===== src/rtl/tt_sel_seq.sv =====
// rtl/tt_sel_seq.sv - design-select sequencer: pulses selector reset/increment to reach a target address.
// Optional incremental fast path enabled by defining TT_SEL_SEQ_FASTINC_EN.
module tt_sel_seq #(
    parameter int ADDR_W   = 10,
    parameter int HALF_PER = 2
) (
    input  logic              clk,
    input  logic              rst,
    input  logic              req_valid,
    output logic              req_ready,
    input  logic [ADDR_W-1:0] req_addr,
    output logic              done,
    output logic              busy,
    output logic [ADDR_W-1:0] cur_addr,
    output logic              ctrl_sel_rst_n,
    output logic              ctrl_sel_inc,
    output logic              ctrl_ena
);

    typedef enum logic [2:0] {
        ST_INIT,
        ST_IDLE,
        ST_DISABLE,
        ST_RST_LO,
        ST_RST_HI,
        ST_INC_HI,
        ST_INC_LO,
        ST_DONE
    } state_t;

    localparam logic [7:0] T_LAST = 8'(HALF_PER - 1);

    state_t            state;
    state_t            state_nxt;
    logic [7:0]        timer;
    logic              timer_done;
    logic              accept;
    logic [ADDR_W-1:0] addr_lat;
    logic [ADDR_W-1:0] n_rem;
    logic              ena_seen;

    assign timer_done = (timer == T_LAST);
    assign accept     = (state == ST_IDLE) && req_valid;

`ifdef TT_SEL_SEQ_FASTINC_EN
    logic              fast_path;
    logic              fast_ok;
    logic [ADDR_W-1:0] fast_n;

    // Subtraction only used when it cannot wrap.
    assign fast_ok = (req_addr >= cur_addr);
    assign fast_n  = req_addr - cur_addr;
`endif

    always_ff @(posedge clk or posedge rst) begin
        if (rst) begin
            state <= ST_INIT;
        end else begin
            state <= state_nxt;
        end
    end

    always_comb begin
        state_nxt = state;
        case (state)
            ST_INIT:    if (timer_done) state_nxt = ST_IDLE;
            ST_IDLE:    if (req_valid) state_nxt = ST_DISABLE;
            ST_DISABLE: begin
                if (timer_done) begin
`ifdef TT_SEL_SEQ_FASTINC_EN
                    if (fast_path) begin
                        state_nxt = (n_rem != '0) ? ST_INC_HI : ST_DONE;
                    end else begin
                        state_nxt = ST_RST_LO;
                    end
`else
                    state_nxt = ST_RST_LO;
`endif
                end
            end
            ST_RST_LO:  if (timer_done) state_nxt = ST_RST_HI;
            ST_RST_HI:  if (timer_done) state_nxt = (n_rem != '0) ? ST_INC_HI : ST_DONE;
            ST_INC_HI:  if (timer_done) state_nxt = ST_INC_LO;
            ST_INC_LO:  if (timer_done) state_nxt = (n_rem != '0) ? ST_INC_HI : ST_DONE;
            ST_DONE:    state_nxt = ST_IDLE;
            default:    state_nxt = ST_INIT;
        endcase
    end

    always_comb begin
        req_ready      = 1'b0;
        done           = 1'b0;
        busy           = 1'b1;
        ctrl_sel_rst_n = 1'b1;
        ctrl_sel_inc   = 1'b0;
        ctrl_ena       = 1'b0;
        case (state)
            ST_INIT:   ctrl_sel_rst_n = 1'b0;
            ST_IDLE: begin
                req_ready = 1'b1;
                busy      = 1'b0;
                ctrl_ena  = ena_seen;
            end
            ST_RST_LO: ctrl_sel_rst_n = 1'b0;
            ST_INC_HI: ctrl_sel_inc = 1'b1;
            ST_DONE: begin
                done     = 1'b1;
                ctrl_ena = 1'b1;
            end
            default: ;
        endcase
    end

    // Timer runs only in timed states and wraps exactly on each state exit.
    always_ff @(posedge clk or posedge rst) begin
        if (rst) begin
            timer <= '0;
        end else begin
            case (state)
                ST_IDLE, ST_DONE: timer <= '0;
                default:          timer <= timer_done ? 8'd0 : timer + 8'd1;
            endcase
        end
    end

    always_ff @(posedge clk or posedge rst) begin
        if (rst) begin
            addr_lat  <= '0;
            n_rem     <= '0;
            cur_addr  <= '0;
            ena_seen  <= 1'b0;
`ifdef TT_SEL_SEQ_FASTINC_EN
            fast_path <= 1'b0;
`endif
        end else begin
            if (accept) begin
                addr_lat <= req_addr;
`ifdef TT_SEL_SEQ_FASTINC_EN
                fast_path <= fast_ok;
                n_rem     <= fast_ok ? fast_n : req_addr;
`else
                n_rem     <= req_addr;
`endif
            end
            if ((state == ST_INC_HI) && timer_done) begin
                n_rem <= n_rem - 1'b1;
            end
            if (state == ST_DONE) begin
                cur_addr <= addr_lat;
                ena_seen <= 1'b1;
            end
        end
    end

endmodule


===== config.mk =====
export PLATFORM = ihp-sg13g2
export DESIGN_NAME = tt_sel_seq
export DESIGN_NICKNAME = d
export VERILOG_FILES = /design/src/rtl/tt_sel_seq.sv
export SDC_FILE = /design/constraint.sdc
export NUM_CORES = 1
export LEC_CHECK = 0
export BUFFER_PORTS_ARGS = -buffer_cell sg13g2_buf_2
export CORE_MARGIN = 22
export CORE_UTILIZATION = 58
export CTS_BUF_LIST = sg13g2_buf_4 sg13g2_buf_8
export DETAILED_ROUTE_END_ITERATION = 7
export PLACE_DENSITY_LB_ADDON = 0.15
export SLEW_MARGIN = 10
export SYNTH_ARGS = -nofsm -noshare
export SYNTH_HDL_FRONTEND = slang
export SYNTH_SLANG_ARGS = --single-unit

===== constraint.sdc =====
create_clock -name clk -period 1.5 [get_ports clk]
set_input_delay 0.3 -clock clk [delete_from_list [all_inputs] [get_ports clk]]
set_output_delay 0.3 -clock clk [all_outputs]
set_load 0.01 [all_outputs]

Word level (Yosys, flattened, before mapping)
Index checks and enable logic that the tools add are counted.
- register bits: 42
- output and inout bits: 16
- add/subtract/negate cells: 2
- reductions and logical operators: 9
- mux-type cells: 18
- eq/ne operators: 14
- operators with widths (cell ; number):
    $pmux W3 S7 ; 1
    $mux W10 ; 2
    $mux W3 ; 6
    $mux W8 ; 2
    $eq A3 B3 Y1 const B ; 4
    $ne A2 B2 Y1 const B ; 5
    $reduce_bool A10 Y1 ; 1
    $sub A10 B1 Y10 const B ; 1
    $add A8 B1 Y8 const B ; 1
    $eq A8 B1 Y1 const B ; 1
    $eq A3 B2 Y1 const B ; 2
    $reduce_and A6 Y1 ; 1
    $reduce_or A2 Y1 ; 3
    $mux W1 ; 5
    $eq A3 B1 Y1 const B ; 1
    $logic_not A3 Y1 ; 1
    $logic_and A1 B1 Y1 ; 2
    $mux W2 ; 1
    $ne A2 B1 Y1 const B ; 1
    $pmux W1 S2 ; 1
    $reduce_bool A2 Y1 ; 1

Longest topological paths before layout
Gate-level depths: netlist of the first run.
- word-level depth: 4
- mapped depth: 7
- depth with buffers taken out: 4

Least setup slack after synthesis of the first run
OpenSTA, ideal clock, no wires.
- path kind: flip-flop to flip-flop
- from: register timer[4]
- to: register state[1]
- buffers on the path: 0
- setup slack: 352 ps
- required time: 1362 ps
- arrival time: 1011 ps
- cell stages (with the launch flop): 5
- library setup time: 138 ps
- cell sequence: dfrbpq_1 > or4_1 > nor3_1 > mux2_1 > a221oi_1
- cells in the longest elaborated chain, start to end: 3
- RTL lines (item ; RTL line ; RTL):
    start: declaration ; 35 ; logic [7:0] timer;
    start signal: assignment ; 121 ; default: timer <= timer_done ? 8'd0 : timer + 8'd1;
    $eq A8 B1 Y1 * ; 42 ; assign timer_done = (timer == T_LAST);
    $ne A2 B2 Y1 (no line) / $ne A2 B1 Y1 (equally long branches) ; -- ;
    $reduce_and A6 Y1 (no line) * ; -- ;
    end signal: assignment ; 59 ; state <= state_nxt;
    end: declaration ; 33 ; state_t state;
Every way passes the cells marked *; elsewhere a longest branch is shown, timed or not.
A chain may end at the register's enable or synchronous reset.

Worst setup path after layout of the first run
- from: register state[1]
- to: output done
- cells in the longest elaborated chain, start to end: 2
- RTL lines (item ; RTL line ; RTL):
    $eq A3 B3 Y1 ; 97 ; case (state)
    $mux W1 ; 97 ;
    end: declaration ; 12 ; output logic done,
Every way passes these cells.

==> metrics.md, run 1 <==
| Metric | Value |
|---|---|
| Post-CTS Hold Fix Bufs | `0` |
| Finished Layout Cells | `240` |
| DRC Markers | `0` |
| Synth area leader | `dfrbpq_1` |
| Worst Setup End Kind | `output pin` |
| Max-fanout violation count | `0` |
| Crit path required time | `1.20 ns` |
| Worst VDD drop | `5860 uV` |
| Total Wirelength | `6.30 mm` |
| Largest family of logic cells by synthesized area | `simple AND/OR/NAND/NOR gates` |
| Multi-input gate area | `1470 sq um` |
| Cells after DPL | `225` |
| Tmin final | `1.37 ns` |
| Yosys cell types | `29` |
| Unrepaired setup endpoints after global routing | `no` |
| GRT Util Overall | `5.77%` |
| Tap Count | `0` |
| I/O Pins | `29` |
| Routed len/inst | `26.3 um` |
| Post-DP HPWL | `4.94 mm` |
| XOR/XNOR Fraction of Synth Area | `3.53%` |
| Sequential area share after synthesis | `55.7%` |
| Clk_skew | `0.00640 ns` |
| Most frequent cell after synthesis | `dfrbpq_1` |
| Slew headroom | `85.9%` |
| Initial Utilization | `61.4%` |
| Metal4 wire length | `203 um` |
| Max_cap viols | `0` |
| Initial drt markers | `66` |
| # clock sinks | `42` |
| CTS Buffer Depth | `2` |
| DR pass1 iterations | `4` |
| Area Overhead vs Synth | `12.0%` |
| Setup TNS | `0 ns` |
| Slew Viols, Final | `0` |
| Clock latency on the worst-skew pair | `0.23 ns` |
| Global route overflow | `0` |
| Routed Antenna Nets | `0` |
| Synthesis-stage register bit count | `42` |
| Core Footprint | `6020 sq um` |
| Crit Path Category | `reg -> out` |
| CP Max Fanout | `6` |
| Placer Congestion | `0.482` |
| CTS tree | `built` |
| Routed vias | `1544` |
| Largest net degree at the start of global routing | `9` |
| Post-synth top area share | `55.7%` |
| Post-synthesis mux area share | `11.3%` |
| Yosys warning count | `1` |
| Final period utilization | `91.4%` |
| First-pass GRT wire length | `9.86 mm` |
| Top cells by count, synth | `42 x dfrbpq_1, 23 x mux2_1, 16 x nand3_1, 14 x nor2_1, 12 x nand2_1` |
| LEAKAGE | `139 nW` |
| Endpoints failing hold | `0` |
| Clock slew at reported path FFs | `0.04 ns` |
| Post-Syn Nets | `202` |
| Cts repair resizes | `0` |
| DIE HEIGHT | `124 um` |
| Hold Path Class | `in -> reg` |
| Inserted Clock Buffers | `9` |
| Fill count | `293` |
| Area fraction in compound gates after synthesis | `5.49%` |
| DIE AREA | `15300 sq um` |
| Arrival time worst endpoint | `1.07 ns` |
| Vias per cell | `6.43` |
| Syn avg cell area | `19.6 sq um` |
| DRT Metal2 WL | `3.43 mm` |
| Die W | `124 um` |
| Pwr dens | `936 nW/um^2` |
| Status | `completed` |
| DR WL Metal3 | `2.67 mm` |
| Post-CTS Setup Inserts | `0` |
| # setup viols final | `0` |
| Final Net Count | `249` |
| Antenna violations before repair | `0` |
| Synth area leaders | `dfrbpq_1 56%, mux2_1 11%, nand3_1 3.9%` |
| Ys flop type | `dfrbpq_1` |
| H-tree level count | `3` |
| Register Area | `2060 sq um` |
| Clk root buf | `buf_4` |
| Worst-Margin Slew | `0.353 ns` |
| Mapped Cells | `189` |
| # port buffers | `28` |
| # diodes | `0` |
| FP Rows | `20` |
| Highest Clock Rate | `730 MHz` |
| Simple-Gate Fraction of Synth Area | `19.4%` |
| Post-Syn Area | `3700 sq um` |
| CP Launch Type | `register` |
| Vias in the first global route | `1551` |
| Share of layout cells above drive strength 1 | `17.5%` |
metrics by stage:
step	power, mW	hold WS, ns	area (sq um)	worst slack, ns	util [%]
floorplan	3.08	0.262	3700	0.260	-
global placement	3.34	0.273	3980	0.270	66.0
detailed placement	3.41	0.287	3980	0.210	66.0
CTS	3.90	0.257	4140	0.118	68.7
global route	4.06	0.265	4140	0.0252	68.7
finish	3.87	0.264	4140	0.130	68.7
state kept, by name, summed over array words and instances, names as in the netlist:
register,cells
addr_lat,10
cur_addr,10
n_rem,10
timer,8
state,3
ena_seen,1
per-layer routing:
metal   part of all wire, %  track usage, %
Metal5                    0               0
Metal4                  3.2           0.183
Metal3                   42            8.51
Metal2                   54            15.3
placed cells by master (no fill, tap or decap):
master    instances
nor2b_1           2
a22oi_1           5
buf_1            14
buf_2            30
nand2b_1          4
nand4_1           1
xor2_1            7
mux2_1           23
a221oi_1          2
and2_1            4
dfrbpq_1         42
a21oi_1           1
nor2_1           14
a21o_1            3
and4_1            1
nor4_1            2
nand2_1          12
or2_1             3
buf_4            10
xnor2_1           2
and3_1            2
nor4_2            2
nor3_1            6
nand3b_1          3
inv_1            17
o21ai_1           8
nand3_1          16
or4_1             4
final timing paths:
kind                                    startpoint                 endpoint  slack [ns]  cells past startpoint
min in group asynchronous                      rst     n_rem[5]$_DFFE_PP0P_        0.43                      2
setup / recovery              state[1]$_DFFE_PP0P_                     done        0.13                      5
hold / removal                         req_addr[5]  addr_lat[5]$_DFFE_PP0P_        0.26                      3
hold reg to reg            cur_addr[5]$_DFFE_PP0P_  cur_addr[5]$_DFFE_PP0P_        0.29                      2
setup reg to reg                timer[4]$_DFF_PP0_     n_rem[2]$_DFFE_PP0P_        0.15                      4
max in group asynchronous                      rst  addr_lat[8]$_DFFE_PP0P_        0.67                      4
power breakdown:
part | switching (mW) | total (mW) | internal [mW]
clock network | 0.250 | 0.483 | 0.232
logic | 0.464 | 0.982 | 0.518
registers | 0.228 | 2.41 | 2.18
cell type report:
cell class              count  area share (%)
clock buffers               9            3.16
clock inverters             6           0.789
inverters                  11            1.45
multi-input cells         127            35.5
flip-flops and latches     42            49.7
repair buffers             45            9.38
worst max-delay path: stages, from the launching register on:
cell      delay, ns
dfrbpq_1       0.24
buf_1          0.16
nand3_1        0.13
buf_1          0.17
inv_1          0.06
buf_2          0.09
kinds of logic after synthesis:
group	count (synthesis)
AND/OR/NAND/NOR	76
flip-flops	42
multiplexers	23
buffers and inverters	20
AO/OA/AOI/OAI	19
XOR/XNOR	9
No activity file was read; power rests on OpenSTA's default activity.
==> inputs of run 2 (changes only) <==
BUFFER_PORTS_ARGS = -buffer_cell sg13g2_buf_4   (was -buffer_cell sg13g2_buf_2)
GPL_TIMING_DRIVEN = 0   (was default)
==> metrics.md, run 2 (synthesis gave the netlist of run 1 again) <==
| Metric | Value |
|---|---|
| Status | `completed` |
| CP Launch Type | `register` |
| Slew Viols, Final | `0 (unchanged)` |
| Post-CTS Hold Fix Bufs | `0 (unchanged)` |
| Top flop regs | `addr_lat: 10 flops, cur_addr: 10 flops, n_rem: 10 flops` |
| I/O Pins | `29 (unchanged)` |
| Setup TNS | `0 ns (unchanged)` |
| Total Wirelength | `6.73 mm (+6.9%)` |
| Unrepaired setup endpoints after global routing | `no` |
| GRT Util Overall | `6.37% (+0.60 points)` |
| Clk root buf | `buf_4` |
| Max incr delay on CP | `0.20 ns (-0.04 ns)` |
| Placer Congestion | `0.499 (+3.4%)` |
| Pre-CTS setup slack | `-0.179 ns (-0.389 ns)` |
| Pwr dens | `918 nW/um^2 (-1.9%)` |
| Global route overflow | `0 (unchanged)` |
| Highest Clock Rate | `724 MHz (-0.82%)` |
| Vias per cell | `6.37 (-0.93%)` |
| DRC Markers | `0 (unchanged)` |
| Area Overhead vs Synth | `19.6%` |
| DRT Metal2 WL | `3.73 mm (+8.8%)` |
| Vias in the first global route | `1641 (+5.8%)` |
| Core Footprint | `6020 sq um (unchanged)` |
| Critical-path top delay cell | `nor4_1` |
| Clock slew at reported path FFs | `0.04 ns (about the same)` |
| First-pass GRT wire length | `10.7 mm (+8.3%)` |
| Max-fanout violation count | `0 (unchanged)` |
| Routed vias | `1587 (+2.8%)` |
| # setup viols final | `0 (unchanged)` |
| DIE HEIGHT | `124 um (unchanged)` |
| Routed Antenna Nets | `0 (unchanged)` |
| H-tree level count | `3 (unchanged)` |
| Worst-Margin Slew | `0.427 ns (+0.0741 ns)` |
| FP Rows | `20 (unchanged)` |
| Worst VDD drop | `6000 uV (+2.3%)` |
| Initial Utilization | `61.4% (unchanged)` |
| LEAKAGE | `129 nW (-7.5%)` |
| Fill count | `277 (-5.5%)` |
| # port buffers | `28 (unchanged)` |
| CP Max Fanout | `8 (+2)` |
| Final period utilization | `92.1% (+0.76 points)` |
| DR WL Metal3 | `2.69 mm (+0.90%)` |
| Critical path's most frequent cell | `buf_2` |
| Cell Chain, Critical Path | `buf_8 > buf_2 > nand3b_1 > nor4_1 > buf_2 > buf_1 > mux2_1` |
| Antenna violations before repair | `0 (unchanged)` |
| Slew headroom | `83.0% (-3.0 points)` |
| # clock sinks | `42 (unchanged)` |
| Tmin final | `1.38 ns (+0.0113 ns)` |
| Clk_skew | `0.00306 ns (-0.00334 ns)` |
| Tap Count | `0 (unchanged)` |
| Routed len/inst | `27.0 um (+3.0%)` |
| DIE AREA | `15300 sq um (unchanged)` |
| Max_cap viols | `0 (unchanged)` |
| Commonest non-fill, non-tap cell in the layout | `buf_4` |
| Post-route setup slack | `0.118 ns (-0.0113 ns)` |
| Die W | `124 um (unchanged)` |
| CTS Buffer Depth | `2 (unchanged)` |
| Commonest cells after routing, fill and taps aside | `43 x buf_4, 42 x dfrbpq_1, 23 x mux2_1, 17 x inv_1, 16 x nand3_1` |
| Hold Path Class | `in -> reg` |
| Share of layout cells above drive strength 1 | `21.7% (+4.2 points)` |
| Initial drt markers | `166 (+150%)` |
| Crit Path Category | `reg -> reg` |
| Inserted Clock Buffers | `9 (unchanged)` |
| Arrival time worst endpoint | `1.49 ns (+0.42 ns)` |
| Clock latency on the worst-skew pair | `0.23 ns (about the same)` |
| Post-DP HPWL | `5.21 mm (+5.4%)` |
| Final Util | `73.4% (+4.7 points)` |
| # diodes | `0 (unchanged)` |
| Crit path required time | `1.61 ns (+0.41 ns)` |
| CTS tree | `built` |
| Final Net Count | `258 (+3.6%)` |
| Largest net degree at the start of global routing | `9 (unchanged)` |
| Metal4 wire length | `310 um (+53%)` |
| Worst Setup End Kind | `register` |
| Max Used Layer | `Metal4` |
| DR pass1 iterations | `4 (unchanged)` |
| Endpoints failing hold | `0 (unchanged)` |
## run 2: cell types whose count changed in the layout (fill, tap and decap cells not counted), sizes merged
| cell | delta |
|---|---|
| buf | +9 |
## run 2: worst max-delay path: cells and delay by family, from the launching register on
family | cells | cell delay (ns)
flops | 1 | 0.19
mux | 1 | 0.20
simple gates | 2 | 0.38
buf+inv | 4 | 0.51
## run 2: per-layer routing
metal	vias up	track usage, %
Metal4	0	0.122
Metal5	-	0
Metal2	719	17.3
Metal1	808	-
Metal3	60	9.09
## run 2: area by class of cell
| type | count | area (sq um) | area share [%] |
|---|---|---|---|
| multi-input combinational | 127 | 1470 | 33.3 |
| clock buffer | 9 | 131 | 2.95 |
| clock inverter | 6 | 32.7 | 0.739 |
| sequential | 42 | 2060 | 46.5 |
| timing repair buffer | 45 | 557 | 12.6 |
| inverter | 11 | 59.9 | 1.35 |
| buffer | 9 | 111 | 2.50 |
## run 2: timing repair
action,in CTS,in global routing
endpoints found under the setup margin,9,8
hold endpoints to repair,0,0
setup buffers,1,1
pin swaps,1,1
resized for setup,5,6
## run 2: power by group
group / internal [mW] / total (mW) / switching, mW
Combinational: 0.667 / 1.17 / 0.505
Clock: 0.232 / 0.488 / 0.256
Sequential: 2.18 / 2.40 / 0.220
## run 2: through the flow
stage	hold WS, ns	cell area, sq um	total power [mW]	instances
after floorplan	0.262	3700	3.08	189
after CTS	0.255	4390	4.06	248
final	0.264	4420	4.06	249
after global routing	0.248	4420	4.27	249
after detailed placement	0.276	4210	3.56	232
after global placement	0.272	4100	3.45	217
## run 2: final timing paths
path                       cells after the start                    start  slack [ns]                      end
max reg2reg                                    7     state[1]$_DFFE_PP0P_        0.12     n_rem[2]$_DFFE_PP0P_
min reg2reg                                    2  addr_lat[9]$_DFFE_PP0P_        0.29  addr_lat[9]$_DFFE_PP0P_
min in group asynchronous                      2                      rst        0.34     state[2]$_DFFE_PP0P_
min                                            3              req_addr[5]        0.26  addr_lat[5]$_DFFE_PP0P_
max in group asynchronous                      4                      rst        0.60  addr_lat[1]$_DFFE_PP0P_
max                                            7     state[1]$_DFFE_PP0P_        0.12     n_rem[2]$_DFFE_PP0P_
==> inputs of run 3 (changes only) <==
RECOVER_POWER = 25   (was default)
==> metrics.md, run 3 (synthesis gave the netlist of run 1 again) <==
| Metric | Value |
|---|---|
| Status | `completed` |
| Slew headroom | `83.0% (about the same)` |
| # port buffers | `28 (unchanged)` |
| Antenna violations before repair | `0 (unchanged)` |
| CTS tree | `built` |
| Placer Congestion | `0.499 (unchanged)` |
| Max-fanout violation count | `0 (unchanged)` |
| Top flop regs | `addr_lat: 10 flops, cur_addr: 10 flops, n_rem: 10 flops` |
| Endpoints failing hold | `0 (unchanged)` |
| Pwr dens | `912 nW/um^2 (-0.65%)` |
| Max_cap viols | `0 (unchanged)` |
| CP Max Fanout | `8 (unchanged)` |
| Worst-Margin Slew | `0.427 ns (+0.000186 ns)` |
| Core Footprint | `6020 sq um (unchanged)` |
| # diodes | `0 (unchanged)` |
| LEAKAGE | `127 nW (-1.0%)` |
| Global route overflow | `0 (unchanged)` |
| Largest net degree at the start of global routing | `9 (unchanged)` |
| H-tree level count | `3 (unchanged)` |
| Cells after DPL | `232 (unchanged)` |
| FP Rows | `20 (unchanged)` |
| Final Util | `73.3% (-0.12 points)` |
| Routed Antenna Nets | `0 (unchanged)` |
| Unrepaired setup endpoints after global routing | `no` |
| CP Launch Type | `register` |
| Initial drt markers | `145 (-13%)` |
| Hold Path Stages | `3 (unchanged)` |
| Combinational share of power | `28.6% (-0.3 points)` |
| Final period utilization | `92.9% (+0.82 points)` |
| Critical path's most frequent cell | `buf_2` |
| Hold Path Sink | `addr_lat[5]$_DFFE_PP0P_` |
| DIE AREA | `15300 sq um (unchanged)` |
| Commonest non-fill, non-tap cell in the layout | `dfrbpq_1` |
| Tmin final | `1.39 ns (+0.0123 ns)` |
| Clk_skew | `0.00301 ns (-0.0000479 ns)` |
| Inserted Clock Buffers | `9 (unchanged)` |
| Vias per cell | `6.49 (+1.8%)` |
| Final Net Count | `258 (unchanged)` |
| Crit Path Category | `reg -> reg` |
| Highest Clock Rate | `717 MHz (-0.88%)` |
| Worst VDD drop | `5980 uV (-0.33%)` |
| Min-Delay Startpoint | `req_addr[5]` |
| Clk root buf | `buf_4` |
| Worst Setup End Kind | `register` |
| Pre-CTS setup slack | `-0.179 ns (unchanged)` |
| Setup TNS | `0 ns (unchanged)` |
| Post-DP HPWL | `5.21 mm (unchanged)` |
| Total Wirelength | `6.74 mm (about the same)` |
| GRT Util Overall | `6.37% (unchanged)` |
| Final Hold Slack | `0.264 ns (+0.000216 ns)` |
| Cell Area, Placed | `4210 sq um (unchanged)` |
| Critical-path top delay cell | `mux2_1` |
| Routed vias | `1615 (+1.8%)` |
| DRC Markers | `0 (unchanged)` |
| Launching point of the worst reg2reg path | `state[1]$_DFFE_PP0P_` |
| Area Overhead vs Synth | `19.4%` |
| DR pass1 iterations | `4 (unchanged)` |
| Commonest cells after routing, fill and taps aside | `42 x dfrbpq_1, 33 x buf_4, 23 x mux2_1, 17 x inv_1, 16 x nand3_1` |
| Crit path required time | `1.61 ns (about the same)` |
| Routed len/inst | `27.1 um (about the same)` |
| Worst R2R End | `n_rem[2]$_DFFE_PP0P_` |
| Clock share of power | `12.1% (about the same)` |
| Finished Layout Cells | `249 (unchanged)` |
| Switching Share | `24.1% (-0.027 points)` |
| Share of layout cells above drive strength 1 | `17.7% (-4.0 points)` |
| CP Launch Point | `state[1]$_DFFE_PP0P_` |
| Initial Utilization | `61.4% (unchanged)` |
| Arrival time worst endpoint | `1.50 ns (about the same)` |
| # setup viols final | `0 (unchanged)` |
| Max incr delay on CP | `0.21 ns (about the same)` |
| Post-route setup slack | `0.106 ns (-0.0123 ns)` |
| Hold Path Class | `in -> reg` |
| Sw Pwr | `0.971 mW (-0.92%)` |
| # clock sinks | `42 (unchanged)` |
| DIE HEIGHT | `124 um (unchanged)` |
| Final instance area | `4410 sq um (-0.16%)` |
| Internal | `3.05 mW (-0.77%)` |
| Tap Count | `0 (unchanged)` |
| First-pass GRT wire length | `10.7 mm (unchanged)` |
| CTS Buffer Depth | `2 (unchanged)` |
| Cell Chain, Critical Path | `buf_8 > buf_2 > nand3b_1 > nor4_1 > buf_2 > buf_1 > mux2_1` |
| Post-CTS Hold Fix Bufs | `0 (unchanged)` |
| Total Power | `4.03 mW (-0.81%)` |
| Slew Viols, Final | `0 (unchanged)` |
| Sequential power share | `59.3% (+0.2 points)` |
| I/O Pins | `29 (unchanged)` |
| Vias in the first global route | `1641 (unchanged)` |
| Clock slew at reported path FFs | `0.04 ns (about the same)` |
| R2R cell count | `7 (unchanged)` |
| Die W | `124 um (unchanged)` |
| Clock latency on the worst-skew pair | `0.23 ns (about the same)` |
| FF-to-FF setup slack | `0.11 ns (about the same)` |
==> run 3: cell types whose count changed in the layout (fill, tap and decap cells not counted) <==
cell / delta
dlygate4sd2_1: +9
buf_4: -10
buf_1: +1
==> run 3: repair_timing <==
item	CTS	global route
gates cloned	0	0
setup buffers	1	1
pin swaps	1	1
endpoints found under the setup margin	9	8
gates resized for setup	5	6
==> run 3: area by class of cell <==
class,count,area (sq um)
plain buffers,9,111
clock buffers,9,131
clock inverters,6,32.7
fillers,278,1610
inverters,11,59.9
multi-input cells,127,1470
flip-flops and latches,42,2060
repair buffers,45,550
==> run 3: worst max-delay path, delay by kind of cell (launching register included) <==
kind / cells / cell delay, ns
mux: 1 / 0.21
flops: 1 / 0.19
buf+inv: 4 / 0.52
simple gates: 2 / 0.38
==> run 3: layer usage <==
metal,GRT usage [%],wire length (um),up-vias,share of wire (%)
Metal1,-,-,809,-
Metal2,17.3,3690,737,55
Metal3,9.09,2690,69,40
Metal4,0.122,365,0,5.4
Metal5,0,0,-,0
==> run 3: worst max-delay path by stage <==
stage,to,slack (ns),cells past startpoint
after CTS,done,0.02,7
after floorplan,addr_lat[0]$_DFFE_PP0P_,0.26,1
after global placement,cur_addr[1]$_DFFE_PP0P_,-0.03,2
final,n_rem[2]$_DFFE_PP0P_,0.11,7
after global routing,done,0.01,7
after detailed placement,addr_lat[4]$_DFFE_PP0P_,-0.18,9
==> run 3: power groups by stage <==
stage          clock network [mW]  registers (mW)  logic [mW]
3_5_place_dp                    0            2.42        1.14
2_1_floorplan                   0            2.38       0.708
5_1_grt                     0.550            2.43        1.25
6_report                    0.488            2.39        1.15
4_1_cts                     0.500            2.40        1.17
3_3_place_gp                    0            2.39        1.06
